[src/rtl/demux1to2_stream.sv]
`default_nettype none
// ============================================================================
//  Module   : demux1to2_stream
//  Purpose  : Registered 1-to-2 stream demultiplexer with valid/ready
//             handshake. Each accepted word goes to branch A (sel=1) or
//             branch B (sel=0). Each branch has a one-entry output register
//             and a saturating count of completed transfers.
//  Ports    : clk, rst            - clock, synchronous active-high reset
//             in_data/in_valid/sel/in_ready - upstream stream and routing
//             a_data/a_valid/a_ready         - branch A downstream stream
//             b_data/b_valid/b_ready         - branch B downstream stream
//             cnt_clr             - synchronous clear of both counters
//             a_cnt, b_cnt        - per-branch saturating transfer counts
//  Options  : DEMUX_ALT_EN - when defined, sel is ignored and an internal
//             toggle flop alternates the branch (A first), inverting on
//             every accepted word.
//  Revision : 1.0 - initial release
// ============================================================================
module demux1to2_stream #(
  parameter int WIDTH = 16,
  parameter int CNT_W = 8
) (
  input  logic             clk,
  input  logic             rst,
  input  logic [WIDTH-1:0] in_data,
  input  logic             in_valid,
  input  logic             sel,
  output logic             in_ready,
  output logic [WIDTH-1:0] a_data,
  output logic             a_valid,
  input  logic             a_ready,
  output logic [WIDTH-1:0] b_data,
  output logic             b_valid,
  input  logic             b_ready,
  input  logic             cnt_clr,
  output logic [CNT_W-1:0] a_cnt,
  output logic [CNT_W-1:0] b_cnt
);

  localparam logic [CNT_W-1:0] CNT_MAX = '1;

  logic route_a;
  logic free_a;
  logic free_b;
  logic accept;
  logic load_a;
  logic load_b;
  logic a_hs;
  logic b_hs;

`ifdef DEMUX_ALT_EN
  // Round-robin routing: sel is intentionally not used in this build.
  logic toggle;
  logic unused_sel;
  assign unused_sel = sel;

  always_ff @(posedge clk) begin
    if (rst) begin
      toggle <= 1'b1;
    end else if (accept) begin
      toggle <= ~toggle;
    end
  end

  assign route_a = toggle;
`else
  assign route_a = sel;
`endif

  // A slot can take a new word if it is empty or is being drained this cycle,
  // which lets a branch sustain one word per cycle.
  assign free_a = !a_valid || a_ready;
  assign free_b = !b_valid || b_ready;

  // Only the selected branch gates acceptance; in_valid is deliberately absent.
  assign in_ready = !rst && (route_a ? free_a : free_b);

  assign accept = in_valid && in_ready;
  assign load_a = accept && route_a;
  assign load_b = accept && !route_a;
  assign a_hs   = a_valid && a_ready;
  assign b_hs   = b_valid && b_ready;

  // Branch A output register
  always_ff @(posedge clk) begin
    if (rst) begin
      a_valid <= 1'b0;
      a_data  <= '0;
    end else if (load_a) begin
      a_valid <= 1'b1;
      a_data  <= in_data;
    end else if (a_ready) begin
      a_valid <= 1'b0;
    end
  end

  // Branch B output register
  always_ff @(posedge clk) begin
    if (rst) begin
      b_valid <= 1'b0;
      b_data  <= '0;
    end else if (load_b) begin
      b_valid <= 1'b1;
      b_data  <= in_data;
    end else if (b_ready) begin
      b_valid <= 1'b0;
    end
  end

  // Saturating transfer counters; clear takes priority over a handshake.
  always_ff @(posedge clk) begin
    if (rst || cnt_clr) begin
      a_cnt <= '0;
      b_cnt <= '0;
    end else begin
      if (a_hs && (a_cnt != CNT_MAX)) begin
        a_cnt <= a_cnt + 1'b1;
      end
      if (b_hs && (b_cnt != CNT_MAX)) begin
        b_cnt <= b_cnt + 1'b1;
      end
    end
  end

endmodule
`default_nettype wire

[config.mk]
export PLATFORM = ihp-sg13g2
export DESIGN_NAME = demux1to2_stream
export DESIGN_NICKNAME = d
export VERILOG_FILES = /design/src/rtl/demux1to2_stream.sv
export SDC_FILE = /design/constraint.sdc
export NUM_CORES = 1
export LEC_CHECK = 0
export ABC_AREA = 0
export BUFFER_PORTS_ARGS = -buffer_cell sg13g2_buf_2
export CORE_AREA = 18 18 123 126
export DETAILED_ROUTE_END_ITERATION = 8
export DIE_AREA = 0 0 141 144
export HOLD_SLACK_MARGIN = 0.1
export PLACE_DENSITY_LB_ADDON = 0.25
export SETUP_SLACK_MARGIN = 0.5
export SYNTH_ARGS = -nofsm -noshare
export SYNTH_HDL_FRONTEND = slang
export SYNTH_SLANG_ARGS = --single-unit
export TNS_END_PERCENT = 5
[constraint.sdc]
create_clock -name clk -period 1.35 [get_ports clk]
set_input_delay 0.0675 -clock clk [delete_from_list [all_inputs] [get_ports clk]]
set_output_delay 0.0675 -clock clk [all_outputs]
set_load 0.05 [all_outputs]
[ihp-sg13g2_excerpts/config.mk]
# Some lines of ihp-sg13g2/config.mk
# A value set with ?= is a default, which the design's own settings replace.
export DONT_USE_CELLS += \
sg13g2_lgcp_1 \
sg13g2_sighold \
sg13g2_slgcp_1 \
sg13g2_dfrbp_2
export MIN_ROUTING_LAYER    ?= Metal2
export MAX_ROUTING_LAYER    ?= Metal5
[ihp-sg13g2_excerpts/tech.lef]
# Some lines of ihp-sg13g2/lef/sg13g2_tech.lef
LAYER Metal2
  TYPE ROUTING ;
  DIRECTION VERTICAL ;
  PITCH 0.48 ;
  WIDTH 0.20 ;
END Metal2
LAYER Metal3
  TYPE ROUTING ;
  DIRECTION HORIZONTAL ;
  PITCH 0.42 ;
  WIDTH 0.20 ;
END Metal3
LAYER Metal4
  TYPE ROUTING ;
  DIRECTION VERTICAL ;
  PITCH 0.48 ;
  WIDTH 0.20 ;
END Metal4
LAYER Metal5
  TYPE ROUTING ;
  DIRECTION HORIZONTAL ;
  PITCH 0.42 ;
  WIDTH 0.20 ;
END Metal5
# Some lines of ihp-sg13g2/lef/sg13g2_stdcell.lef
SITE CoreSite
  CLASS CORE ;
  SIZE 0.48 BY 3.78 ;
END CoreSite
[ihp-sg13g2_excerpts/setRC.tcl]
# Some lines of ihp-sg13g2/setRC.tcl
# kohm/um and pF/um, for estimates until the routed wires are extracted.
set_layer_rc -layer Metal2 -resistance 2.53519E-03 -capacitance 1.69121E-04
set_layer_rc -layer Metal3 -resistance 1.54329E-03 -capacitance 1.82832E-04
set_layer_rc -layer Metal4 -resistance 6.31424E-04 -capacitance 1.66454E-04
set_layer_rc -layer Metal5 -resistance 6.84051E-04 -capacitance 8.57431E-05
set_wire_rc -signal -resistance 2.07259E-03 -capacitance 1.73072E-04
set_wire_rc -clock -resistance 2.48603E-03 -capacitance 1.44812E-04
[ihp-sg13g2_excerpts/cells.lib]
/* Excerpt of the cell library that the flow read, with its values unchanged. Cells: for some kinds
   of gate, the type with the most total area after synthesis of the first run. Some cells of the
   worst setup path after synthesis of the first run are included. Delay tables are given for some
   arcs of that path, cut to the rows and columns near its slews and loads. Other cells, attributes
   and tables are omitted. */
/* ihp-sg13g2/lib/sg13g2_stdcell_typ_1p20V_25C.lib */
library (sg13g2_stdcell_typ_1p20V_25C) {
  delay_model : table_lookup;
  capacitive_load_unit (1,pf);
  leakage_power_unit : "1pW";
  time_unit : "1ns";
  voltage_unit : "1V";
  nom_temperature : 25;
  nom_voltage : 1.2;
  operating_conditions (sg13g2_stdcell_typ_1p20V_25C) {
    process : 1;
    temperature : 25;
    voltage : 1.2;
  }
  lu_table_template (TIMING_DELAY_7x7ds1) {
    variable_1 : input_net_transition;
    variable_2 : total_output_net_capacitance;
  }
  cell (sg13g2_a21oi_1) {
    area : 9.072;
    cell_leakage_power : 114.477;
    pin (Y) {
      direction : "output";
      function : "!((A1*A2)+B1)";
    }
    pin (A1) {
      direction : "input";
      capacitance : 0.00301392;
    }
    pin (A2) {
      direction : "input";
      capacitance : 0.00304949;
    }
    pin (B1) {
      direction : "input";
      capacitance : 0.00287829;
    }
  }
  cell (sg13g2_a21oi_2) {
    area : 14.5152;
    pin (Y) {
      direction : "output";
      function : "!((A1*A2)+B1)";
      timing () {
        related_pin : "A1";
        timing_sense : negative_unate;
        timing_type : combinational;
        cell_rise (TIMING_DELAY_7x7ds1) {
          index_1 ("0.0186, 0.0966");
          index_2 ("0.001, 0.0468");
          values ( \
            "0.0426892, 0.17852", \
            "0.0672979, 0.210893" \
          );
        }
      }
    }
    pin (A1) {
      direction : "input";
      capacitance : 0.00581304;
    }
    pin (A2) {
      direction : "input";
      capacitance : 0.00608028;
    }
    pin (B1) {
      direction : "input";
      capacitance : 0.00564011;
    }
  }
  cell (sg13g2_buf_8) {
    area : 23.5872;
    pin (X) {
      direction : "output";
      function : "A";
      timing () {
        related_pin : "A";
        timing_sense : positive_unate;
        timing_type : combinational;
        cell_rise (TIMING_DELAY_7x7ds1) {
          index_1 ("0.0966, 0.174, 0.3294");
          index_2 ("0.001, 0.1872, 0.312");
          values ( \
            "0.0936785, 0.167695, 0.211413", \
            "0.118276, 0.194256, 0.23788", \
            "0.153844, 0.234287, 0.277558" \
          );
        }
      }
    }
    pin (A) {
      direction : "input";
      capacitance : 0.00856578;
    }
  }
  cell (sg13g2_dfrbpq_1) {
    area : 48.9888;
    cell_leakage_power : 510.516;
    pin (Q) {
      direction : "output";
      function : "IQ";
      timing () {
        related_pin : "CLK";
        timing_sense : non_unate;
        timing_type : rising_edge;
        cell_fall (TIMING_DELAY_7x7ds1) {
          index_1 ("0.0186, 0.0966");
          index_2 ("0.039, 0.0648");
          values ( \
            "0.243731, 0.300859", \
            "0.281603, 0.338701" \
          );
        }
      }
    }
    pin (CLK) {
      direction : "input";
      capacitance : 0.00276968;
    }
    pin (D) {
      direction : "input";
      capacitance : 0.00141962;
    }
    pin (RESET_B) {
      direction : "input";
      capacitance : 0.00508666;
    }
    ff (IQ,IQN) {
      clear : "RESET_B'";
      clocked_on : "CLK";
      next_state : "D";
    }
  }
  cell (sg13g2_nand2_1) {
    area : 7.2576;
    cell_leakage_power : 81.2456;
    pin (Y) {
      direction : "output";
      function : "!(A*B)";
    }
    pin (A) {
      direction : "input";
      capacitance : 0.00288593;
    }
    pin (B) {
      direction : "input";
      capacitance : 0.00297812;
    }
  }
  cell (sg13g2_nand2_2) {
    area : 10.8864;
    pin (Y) {
      direction : "output";
      function : "!(A*B)";
      timing () {
        related_pin : "B";
        timing_sense : negative_unate;
        timing_type : combinational;
        cell_fall (TIMING_DELAY_7x7ds1) {
          index_1 ("0.0186, 0.0966");
          index_2 ("0.001, 0.0468, 0.078");
          values ( \
            "0.0335398, 0.133185, 0.199677", \
            "0.0573555, 0.170153, 0.237361" \
          );
        }
      }
    }
    pin (A) {
      direction : "input";
      capacitance : 0.00559162;
    }
    pin (B) {
      direction : "input";
      capacitance : 0.00571313;
    }
  }
  cell (sg13g2_nor2_1) {
    area : 7.2576;
    cell_leakage_power : 82.9235;
    pin (Y) {
      direction : "output";
      function : "!(A+B)";
    }
    pin (A) {
      direction : "input";
      capacitance : 0.00304068;
    }
    pin (B) {
      direction : "input";
      capacitance : 0.00291906;
    }
  }
  cell (sg13g2_nor4_2) {
    area : 21.7728;
    pin (Y) {
      direction : "output";
      function : "!(A+B+C+D)";
      timing () {
        related_pin : "D";
        timing_sense : negative_unate;
        timing_type : combinational;
        cell_rise (TIMING_DELAY_7x7ds1) {
          index_1 ("0.0186, 0.0966");
          index_2 ("0.001, 0.0468");
          values ( \
            "0.0622659, 0.339914", \
            "0.0865372, 0.365531" \
          );
        }
      }
    }
    pin (A) {
      direction : "input";
      capacitance : 0.00575888;
    }
    pin (B) {
      direction : "input";
      capacitance : 0.00571716;
    }
    pin (C) {
      direction : "input";
      capacitance : 0.00567206;
    }
    pin (D) {
      direction : "input";
      capacitance : 0.00553397;
    }
  }
  cell (sg13g2_o21ai_1) {
    area : 9.072;
    cell_leakage_power : 126.64;
    pin (Y) {
      direction : "output";
      function : "!((A1+A2)*B1)";
    }
    pin (A1) {
      direction : "input";
      capacitance : 0.00337155;
    }
    pin (A2) {
      direction : "input";
      capacitance : 0.0033406;
    }
    pin (B1) {
      direction : "input";
      capacitance : 0.00320963;
    }
  }
}
# ---- Yosys cells after proc, flatten, opt, wreduce, memory -nomap -nowiden
# Cells that the tools add are included.
dict set report op_classes {
  n_addsub 2
  eq_ne 2
  reduce_logical 17
  n_mux 5
}
# cell count
set op_table {}
lappend op_table {{8-bit by 1-bit adder with 8-bit output (second input constant)} 2}
lappend op_table {{8-bit != test (second input constant)} 2}
lappend op_table {{1-bit logical AND} 8}
lappend op_table {{1-bit 2-to-1 mux} 5}
lappend op_table {{1-bit zero test} 4}
lappend op_table {{2-bit nonzero test} 2}
lappend op_table {{1-bit logical OR} 3}
dict set report totals {
  register_bits 50
  in_bits 23
  word_cells 32
  out_inout_bits 51
}

# ---- Longest topological paths before layout
# Gate-level depths: netlist of the first run.
dict set report logic_depth {
  depth_word 7
  depth_mapped 6
  mapped_depth_nobuf 4
}

# ---- Worst setup path before layout of the first run
# No wires, ideal clock.
dict set report synth_timing {
  kind {register to register}
  startpoint {reg b_valid}
  endpoint {reg b_data[10]}
  path_stages_with_launch 6
  n_path_buf 1
  setup_time_ps 127
  setup_slack_ps 287
  t_arrival_ps 937
  period_less_slack_ps 1063
  required_ps 1223
  cell_sequence {dfrbpq_1 -> nor2b_2 -> nor4_2 -> buf_8 -> nand2_2 -> a21oi_2}
}
dict set report synth_between {
  elab_chain_len 6
}
# element line_no
set synth_rtl {}
lappend synth_rtl {{start: declaration} 33} ;# output logic b_valid,
lappend synth_rtl {{start signal: assignment} 100} ;# b_valid <= 1'b0;
lappend synth_rtl {{start signal: assignment} 103} ;# b_valid <= 1'b1;
lappend synth_rtl {{start signal: assignment} 106} ;# b_valid <= 1'b0;
lappend synth_rtl {{1-bit zero test} 73} ;# assign free_b = !b_valid || b_ready;
lappend synth_rtl {{1-bit logical OR} 73}
lappend synth_rtl {{1-bit 2-to-1 mux} 76} ;# assign in_ready = !rst && (route_a ? free_a : free_b);
lappend synth_rtl {{1-bit logical AND} 76}
lappend synth_rtl {{1-bit logical AND} 78} ;# assign accept = in_valid && in_ready;
lappend synth_rtl {{1-bit logical AND} 80} ;# assign load_b = accept && !route_a;
lappend synth_rtl {{end signal: assignment} 104} ;# b_data <= in_data;
lappend synth_rtl {{end: declaration} 32} ;# output logic [WIDTH-1:0] b_data,
# No other way between the ends.
# A chain may end at the register's enable or synchronous reset.

# ---- Final worst setup path of the first run
dict set report layout_timing {
  startpoint {reg b_valid}
  endpoint {reg b_cnt[4]}
}
dict set report layout_between {
  elab_chain_len 2
}
# element line_no
set layout_rtl {}
lappend layout_rtl {{1-bit logical AND} 82} ;# assign b_hs = b_valid && b_ready;
lappend layout_rtl {{1-bit logical AND} 119} ;# if (b_hs && (b_cnt != CNT_MAX)) begin
lappend layout_rtl {{end signal: assignment} 120} ;# b_cnt <= b_cnt + 1'b1;
lappend layout_rtl {{end: declaration} 37} ;# output logic [CNT_W-1:0] b_cnt
# No other way between the ends.

# ---- The excerpt's cells in the synthesized netlist of the first run
# cell count total_area_um2
set synth_cells_by_type {}
lappend synth_cells_by_type {dfrbpq_1 50 2449.4}
lappend synth_cells_by_type {nand2_1 63 457.2}
lappend synth_cells_by_type {a21oi_1 36 326.6}
lappend synth_cells_by_type {a21oi_2 10 145.2}
lappend synth_cells_by_type {nand2_2 10 108.9}
lappend synth_cells_by_type {nor2_1 12 87.1}
lappend synth_cells_by_type {o21ai_1 8 72.6}
lappend synth_cells_by_type {buf_8 2 47.2}
lappend synth_cells_by_type {nor4_2 1 21.8}
lappend synth_cells_by_type {{types not in the excerpt (18)} 61 596.9}
lappend synth_cells_by_type {{all cells} 253 4312.8}

# ---- Cell delays on the worst setup path before layout of the first run
# No wires, ideal clock.
dict set report synth_launch {
  kind {register to register}
  launch_clock_arrival_ns 0.0000
}
# cell arc edge_in_out input_transition_ns fanout load_pF arc_delay_ns t_out_ns
set synth_arcs {}
lappend synth_arcs {dfrbpq_1 CLK->Q rise->fall 0.0000 6 0.0640 0.2900 0.2900}
lappend synth_arcs {nor2b_2 B_N->Y fall->fall 0.1995 2 0.0082 0.1472 0.4372}
lappend synth_arcs {nor4_2 D->Y fall->rise 0.0360 7 0.0273 0.2272 0.6644}
lappend synth_arcs {buf_8 A->X rise->rise 0.2852 10 0.0595 0.1686 0.8330}
lappend synth_arcs {nand2_2 B->Y rise->fall 0.0530 1 0.0059 0.0553 0.8882}
lappend synth_arcs {a21oi_2 A1->Y fall->rise 0.0332 1 0.0014 0.0485 0.9368}
dict set report synth_path_end {
  t_arrival_ns 0.9368
  required_ns 1.2235
  setup_slack_ns 0.2867
}

==> results.cfg, run 1 <==
[clock_network]
cts_inserted_buffers = 9
clockBufferDepth = 2
h-tree-depth = 3
clk_pin_slew_ns = 0.05
cts_sinks = 50
cts-root-buf = buf_4
cts_tree = built
clock_latency_ns = 0.23

[cells_and_area]
register_area_mm2 = 0.00246
fillers = 653
layout-drive-gt1-share = 0.306
nets = 440
diodes = 0
multiInputGateArea_mm2 = 0.00173
area_delta_synth_final_pct = 38.5
stdcell_area_mm2 = 0.00597

[floorplan]
start_util = 0.389
tapCellCount = 0
die_area_mm2 = 0.0203
core_mm2 = 0.0111
rows = 28
fp.dieW_um = 141
ios = 74
die_y_um = 144

[power]
peakVddDrop_mv = 5.22
power_leakage_uw = 0.346
finalPower_uw = 2900
powerDensity_mw_per_mm2 = 485

[yosys]
synth_cell_types = 27
synth-seq-area-share = 0.568
synthesis.area_mm2 = 0.00431
yosysWarnings = 1
post_synth.cell_area_avg_um2 = 17.0
synth-seq-cells = 50
netlist_instances = 253

[sta]
final-setup-viol-count = 0
finalCritPeriodShare = 0.676
min_period_ns = 0.912
drv_fanout = 0
slew_viol_final = 0
worstMarginPinSlew_ns = 0.353
timing.final.ws_setup_ns = 0.438
fmax_ghz = 1.10
setup_tns_ns = 0
hold_viol = 0
slew-limit-headroom = 0.859
rsz0062_at_grt = yes
finalClockSkew_ns = 0.00537

[setup_path]
start_kind = flip-flop
required_ns = 1.48
end_kind = flip-flop
crit_path_cell_trace = buf_1 > nand3_1 > buf_4 > nor2_1 > mux2_1 > and2_1
critical_path_class = flip-flop to flip-flop
cp_max_fo = 4
critPathMaxStageDelay_ns = 0.20
crit_arrival_ns = 1.04
cp_slowest_cell = dfrbpq_2
cp.buffers_inverters = 2
crit_family = simple AND/OR/NAND/NOR gates

[detailed_routing]
first_pass_iters = 4
antenna_left = 0
avgViaCountPerCell = 4.95
drc = 0
wirelength_mm = 9.10
route.vias.total = 2090
post_drt_wl_per_cell_um = 21.6
drtIter0Drc = 117

[place]
gp_congestion = 0.493
dp_hpwl_mm = 7.09
place_area_mm2 = 0.00531
numPortBuffers = 73
pre_cts_slack_ns = 0.319

[grt]
grt_pass1_wl_mm = 14.2
antenna_found_initial = 0
first_global_vias = 2204
track_usage = 0.0630
grt-ovfl-total = 0
grt_max_degree = 9

[flow_run]
cap_viol_max_count = 0

[status]
status = completed

[min_path]
min_path_type = input port to flip-flop
-- layer usage --
layer / wire length (um) / share of wire / global-route usage / vias up
Metal3: 3710 / 0.41 / 0.0913 / 31
Metal4: 174 / 0.019 / 0 / 0
Metal5: 0 / 0 / 0 / -
Metal2: 5220 / 0.57 / 0.169 / 888
Metal1: - / - / - / 1171
-- worst paths after layout --
kind              slack, ns       from  cells past startpoint        end
setup / recovery       0.44    b_valid                      6   b_cnt[4]
hold / removal         0.14    cnt_clr                      3   b_cnt[7]
setup reg to reg       0.44    b_valid                      6   b_cnt[4]
hold reg to reg        0.30  a_data[5]                      2  a_data[5]
-- cell usage in the layout, fill, tap and decap left out, types with 3 or more instances in the layout --
cell type      synthesis  final
o21ai_1                8      8
buf_8                  2      3
buf_4                  0     12
and2_1                 6      5
dfrbpq_2               0      4
a21oi_2               10     12
nand2_2               10     10
and4_1                 4      3
nor3_1                 8      7
buf_2                  7     77
dfrbpq_1              50     46
nor2b_1                3      3
a21oi_1               36     34
buf_1                  4     17
dlygate4sd3_1          0     18
nand2_1               63     63
nand3_1                7      7
nor2_1                12     10
inv_1                  5     11
tiehi                  1     50
-- flip-flops by register name (all words and copies together), names as in the netlist --
signal / flops
a_data: 16
b_data: 16
a_cnt: 8
b_cnt: 8
a_valid: 1
b_valid: 1
-- report_power, final --
part,internal (uW),total [uW],switching (uW)
Clock,267,598,330
Sequential,2040,2050,10.9
Combinational,101,254,153
-- worst register-to-register path, stage delays in order (launching register included) --
cell and delay (ns):
dfrbpq_2 0.20, buf_1 0.08, nand3_1 0.08, buf_4 0.10
nor2_1 0.09, mux2_1 0.18, and2_1 0.07
-- cell type report --
cell class | count | area share
clock inverters | 6 | 0.00547
tie cells | 50 | 0.0607
inverters | 5 | 0.00456
repair buffers | 117 | 0.205
flip-flops and latches | 50 | 0.411
clock buffers | 10 | 0.0231
multi-input cells | 184 | 0.290
-- kinds of logic (layout without fill, tap and decap cells) --
group	Yosys count	after routing	synth area share
and+or+nand+nor	126	126	0.251
AOI/OAI and AO/OA	56	56	0.132
DFF	50	50	0.568
buffers and inverters	18	138	0.0387
muxes	2	2	0.00841
other	1	50	0.00168
-- repair_timing --
action,CTS,global route
gates cloned,0,0
hold buffers,18,0
pin swaps,3,0
hold endpoints to repair,34,0
endpoints found under the setup margin,46,50
setup buffers,9,2
resized for setup,17,9
-- cell usage after synthesis --
library cell,count,share of area
a21o_1,2,0.0059
a21oi_1,36,0.076
a21oi_2,10,0.034
and2_1,6,0.013
and3_1,3,0.0088
and4_1,4,0.013
buf_1,4,0.0067
buf_2,7,0.015
buf_8,2,0.011
dfrbpq_1,50,0.57
inv_1,5,0.0063
mux2_1,2,0.0084
nand2_1,63,0.11
nand2_2,10,0.025
nand2b_1,3,0.0063
nand3_1,7,0.015
nand3b_1,1,0.0029
nand4_1,2,0.0050
nor2_1,12,0.020
nor2b_1,3,0.0063
nor2b_2,1,0.0029
nor3_1,8,0.017
nor4_1,1,0.0025
nor4_2,1,0.0050
o21ai_1,8,0.017
or2_1,1,0.0021
tiehi,1,0.0017
-- per-stage QoR --
step / utilization / hold slack [ns] / instances
2_1_floorplan: - / 0.171 / 302
3_3_place_gp: 0.479 / 0.249 / 377
3_5_place_dp: 0.479 / 0.251 / 377
4_1_cts: 0.534 / 0.109 / 420
5_1_grt: 0.539 / 0.126 / 422
6_report: 0.539 / 0.137 / 422
No activity file was read; power rests on OpenSTA's default activity.
==> run 2, diff against run 1 <==
==> constraint.sdc (replaced) <==
create_clock -name clk -period 0.8 [get_ports clk]
set_input_delay 0.04 -clock clk [delete_from_list [all_inputs] [get_ports clk]]
set_output_delay 0.04 -clock clk [all_outputs]
set_load 0.05 [all_outputs]
==> run 2 against run 1 <==
Effect of this change:
- the flow now finishes with violations (hold timing, setup timing)
- combinational power is 87% higher
- critical path depth did not move
- clock skew shrank 0.00076 ns
- critical path type unchanged
- largest cell class unchanged
==> results.cfg, run 2 (synthesized netlist as in run 1, its figures left out) <==
[cells_and_area]
area_delta_synth_final_pct = 61.1
multiInputGateArea_mm2 = 0.00189
fillers = 555
post-route-util = 0.627
final_cell_mix = buf_2 (51), tiehi (50), nand2_1 (40)
nets = 461
instances_no_fill = 443
diodes = 0
layout-drive-gt1-share = 0.472
top_regs = a_data (16), b_data (16)
register_area_mm2 = 0.00250
final_common_cell = buf_2

[floorplan]
die_y_um = 144
start_util = 0.389
die_area_mm2 = 0.0203
tapCellCount = 0
core_mm2 = 0.0111
ios = 74
rows = 28
fp.dieW_um = 141

[grt]
grt_max_degree = 9
track_usage = 0.0674
grt-ovfl-total = 0
first_global_vias = 2253
grt_pass1_wl_mm = 15.2
antenna_found_initial = 0

[detailed_routing]
first_pass_iters = 4
post_drt_wl_per_cell_um = 22.8
drc = 0
avgViaCountPerCell = 4.99
route.vias.total = 2211
wirelength_mm = 10.1
drtIter0Drc = 102
antenna_left = 0

[setup_path]
cp_max_fo = 7
rr_endpoint = b_data[0]
cp.buffers_inverters = 2
crit_family = simple AND/OR/NAND/NOR gates
crit_arrival_ns = 1.04
required_ns = 0.91
cp_slowest_cell = dfrbpq_2
end_kind = flip-flop
rrSetupSlack_ns = -0.13
critPathMaxStageDelay_ns = 0.20
start_kind = flip-flop
worstRegToRegCells = 6
critical_path_class = flip-flop to flip-flop
crit_path_cell_trace = nor2b_2 > nor4_2 > buf_2 > buf_8 > nand2_2 > a21oi_2
r2r-start = b_valid

[clock_network]
clk_pin_slew_ns = 0.05
clock_latency_ns = 0.23
h-tree-depth = 3
cts_inserted_buffers = 9
cts_sinks = 50
cts-root-buf = buf_4
cts_tree = built
clockBufferDepth = 2

[place]
dp_hpwl_mm = 7.58
numPortBuffers = 73
pre_cts_slack_ns = -0.135
gp_congestion = 0.494
place_inst = 415

[sta]
timing.final.ws_setup_ns = -0.134
fmax_ghz = 1.07
whs_ns = -0.0158
finalCritPeriodShare = 1.17
slew-limit-headroom = 0.914
drv_fanout = 0
min_period_ns = 0.934
hold_viol = 16
rsz0062_at_grt = yes
setup_tns_ns = -3.09
finalClockSkew_ns = 0.00461
slew_viol_final = 0
final-setup-viol-count = 45
worstMarginPinSlew_ns = 0.215

[min_path]
min_from = in_data[9]
hold_depth = 3
min_path_type = input port to flip-flop
hold_end = b_data[9]

[power]
powerDensity_mw_per_mm2 = 716
power_leakage_uw = 0.322
peakVddDrop_mv = 9.10

[status]
violations = hold timing, setup timing
status = complete, but fails checks

[flow_run]
cap_viol_max_count = 0
run 2: power by group:
part | internal [uW] | switching (uW)
Combinational | 197 | 277
Sequential | 3450 | 26.5
Clock | 452 | 574
run 2: per-layer routing:
layer | wire length (um) | up-vias | GRT usage
Metal2 | 6120 | 962 | 0.186
Metal5 | 0 | - | 0
Metal1 | - | 1214 | -
Metal4 | 187 | 0 | 0
Metal3 | 3790 | 35 | 0.0936
run 2: worst max path at each step:
stage | depth (start not counted) | slack (ns) | startpoint | end
floorplan | 5 | -0.23 | b_valid | b_data[10]
global placement | 4 | -0.08 | b_cnt[0] | b_cnt[4]
detailed placement | 5 | -0.13 | b_valid | b_data[1]
CTS | 5 | -0.12 | a_valid | in_ready
global route | 6 | -0.20 | b_valid | b_data[4]
finish | 6 | -0.13 | b_valid | b_data[0]
run 2: layout make-up:
type / instances / share of cell area
timing repair buffer: 138 / 0.288
clock inverter: 6 / 0.00470
tie: 50 / 0.0522
multi-input combinational: 184 / 0.272
clock buffer: 10 / 0.0198
sequential: 50 / 0.360
inverter: 5 / 0.00392
run 2: worst reg2reg max path: stages, from the launching register on:
cell and delay [ns]:
dfrbpq_2 0.20, nor2b_2 0.09, nor4_2 0.19, buf_2 0.13
buf_8 0.09, nand2_2 0.05, a21oi_2 0.06
run 2: stage by stage:
| step | area (um^2) | power [uW] |
|---|---|---|
| 6_report | 6950 | 4970 |
| 4_1_cts | 6550 | 4960 |
| 5_1_grt | 6950 | 5140 |
| 2_1_floorplan | 4680 | 3730 |
| 3_3_place_gp | 5620 | 3870 |
| 3_5_place_dp | 5620 | 3870 |
run 2: timing repair:
| item | in CTS | in global routing |
|---|---|---|
| gates resized for setup | 121 | 59 |
| endpoints found under the setup margin | 101 | 101 |
| setup buffers | 7 | 5 |
| hold endpoints to repair | 35 | 35 |
| pin swaps | 28 | 20 |
==> run 3, diff against run 2 <==
--- a/config.mk
+++ b/config.mk
@@ -8,6 +8,7 @@
 export ABC_AREA = 0
 export BUFFER_PORTS_ARGS = -buffer_cell sg13g2_buf_2
 export CORE_AREA = 18 18 123 126
+export CTS_BUF_LIST = sg13g2_buf_8
 export DETAILED_ROUTE_END_ITERATION = 8
 export DIE_AREA = 0 0 141 144
 export HOLD_SLACK_MARGIN = 0.1
==> run 3 against run 2 <==
Effect of this change:
- the run ends with setup timing unresolved
- routed wire length is 1.5% higher
- core utilization is essentially flat
- critical path type unchanged
- hold slack gained 0.059 ns
- final cell count shrank 1.4%
- critical endpoint unchanged
- non-clock buffer count shrank 6
- critical path depth did not move
- final area about the same
- total power grew 10%
- sequential power barely moved
- clock skew decreased by 0.0021 ns
- largest cell class unchanged
- count of clock-buffer cells in the layout decreased by 1
==> results.cfg, run 3 (synthesized netlist as in run 1, its figures left out) <==
[status]
status = complete, but fails checks
violations = setup timing

[min_path]
min_path_type = input port to flip-flop

[place]
dp_hpwl_mm = 7.58
numPortBuffers = 73
place_area_mm2 = 0.00562
gp_congestion = 0.494
pre_cts_slack_ns = -0.135

[sta]
whs_ns = 0.0431
finalClockSkew_ns = 0.00255
rsz0062_at_grt = yes
fmax_ghz = 1.05
final-setup-viol-count = 28
setup_tns_ns = -2.30
finalCritPeriodShare = 1.19
slew-limit-headroom = 0.915
hold_viol = 0
min_period_ns = 0.950
timing.final.ws_setup_ns = -0.150
slew_viol_final = 0
drv_fanout = 0
worstMarginPinSlew_ns = 0.213

[grt]
grt-ovfl-total = 0
first_global_vias = 2285
antenna_found_initial = 0
grt_max_degree = 9
track_usage = 0.0689
grt_pass1_wl_mm = 15.5

[floorplan]
start_util = 0.389
fp.dieW_um = 141
die_y_um = 144
tapCellCount = 0
rows = 28
die_area_mm2 = 0.0203
core_mm2 = 0.0111
ios = 74

[flow_run]
cap_viol_max_count = 0

[setup_path]
cp.buffers_inverters = 2
critical_path_class = flip-flop to flip-flop
start_kind = flip-flop
end_kind = flip-flop
required_ns = 0.85
critPathMaxStageDelay_ns = 0.20
cp_slowest_cell = nor4_2
crit_arrival_ns = 1.00
cp_max_fo = 7
crit_path_cell_trace = nor2b_2 > nor4_2 > buf_2 > buf_8 > nand2_2 > a21oi_2
crit_family = simple AND/OR/NAND/NOR gates

[power]
peakVddDrop_mv = 7.89
power_leakage_uw = 0.324
powerDensity_mw_per_mm2 = 790
finalPower_uw = 5490

[cells_and_area]
diodes = 0
final_common_cell = buf_8
nets = 455
area_delta_synth_final_pct = 61.3
top_regs = a_data (16), b_data (16)
stdcell_area_mm2 = 0.00695
final_cell_mix = buf_8 (58), nand2_1 (53), tiehi (50)
layout-drive-gt1-share = 0.437

[clock_network]
cts_tree = built
cts_sinks = 50
h-tree-depth = 3
cts_inserted_buffers = 9
cts-root-buf = buf_8
clockBufferDepth = 2
clock_latency_ns = 0.18
clk_pin_slew_ns = 0.03

[detailed_routing]
post_drt_wl_per_cell_um = 23.4
drc = 0
first_pass_iters = 4
avgViaCountPerCell = 5.18
wirelength_mm = 10.2
route.vias.total = 2264
antenna_left = 0
drtIter0Drc = 141
run 3: worst min-delay path, cell delays in order:
cell,delay [ns]
buf_2,0.06
nand2_2,0.04
a21oi_2,0.04
run 3: cell type report:
class                      count  area [um^2]
timing repair buffer         132         1990
sequential                    50         2520
multi-input combinational    184         1810
fill                         558         4120
inverter                       5         27.2
tie                           50          363
clock inverter                 7         38.1
clock buffer                   9          212
run 3: worst paths after layout:
kind	startpoint	endpoint	slack (ns)	depth (start not counted)
worst min register to register	a_data[12]	a_data[12]	0.31	2
worst min-delay path	in_data[2]	b_data[2]	0.04	3
worst max-delay path	b_valid	b_data[0]	-0.15	6
worst max register to register	b_valid	b_data[0]	-0.15	6
run 3: report_power, final:
| part | switching (uW) | internal, uW | total (uW) |
|---|---|---|---|
| Combinational | 274 | 209 | 483 |
| Sequential | 29.9 | 3470 | 3500 |
| Clock | 652 | 855 | 1510 |
| Total | 956 | 4530 | 5490 |
run 3: what timing repair did:
item / 4_1_cts / 5_1_grt
endpoints found under the setup margin: 101 / 101
setup buffers: 1 / 5
pin swaps: 20 / 12
endpoints found under the hold margin: 32 / 32
resized for setup: 149 / 28
run 3: metrics by stage:
step | instances | util
3_5_place_dp | 415 | 0.508
2_1_floorplan | 302 | -
3_3_place_gp | 415 | 0.508
5_1_grt | 437 | 0.628
4_1_cts | 432 | 0.612
6_report | 437 | 0.628
run 3: routing by layer:
layer | wire, um | vias to the layer above | GRT usage
Metal2 | 6020 | 1003 | 0.189
Metal5 | 0 | - | 0
Metal1 | - | 1204 | -
Metal4 | 376 | 0 | 0.00267
Metal3 | 3850 | 57 | 0.0941
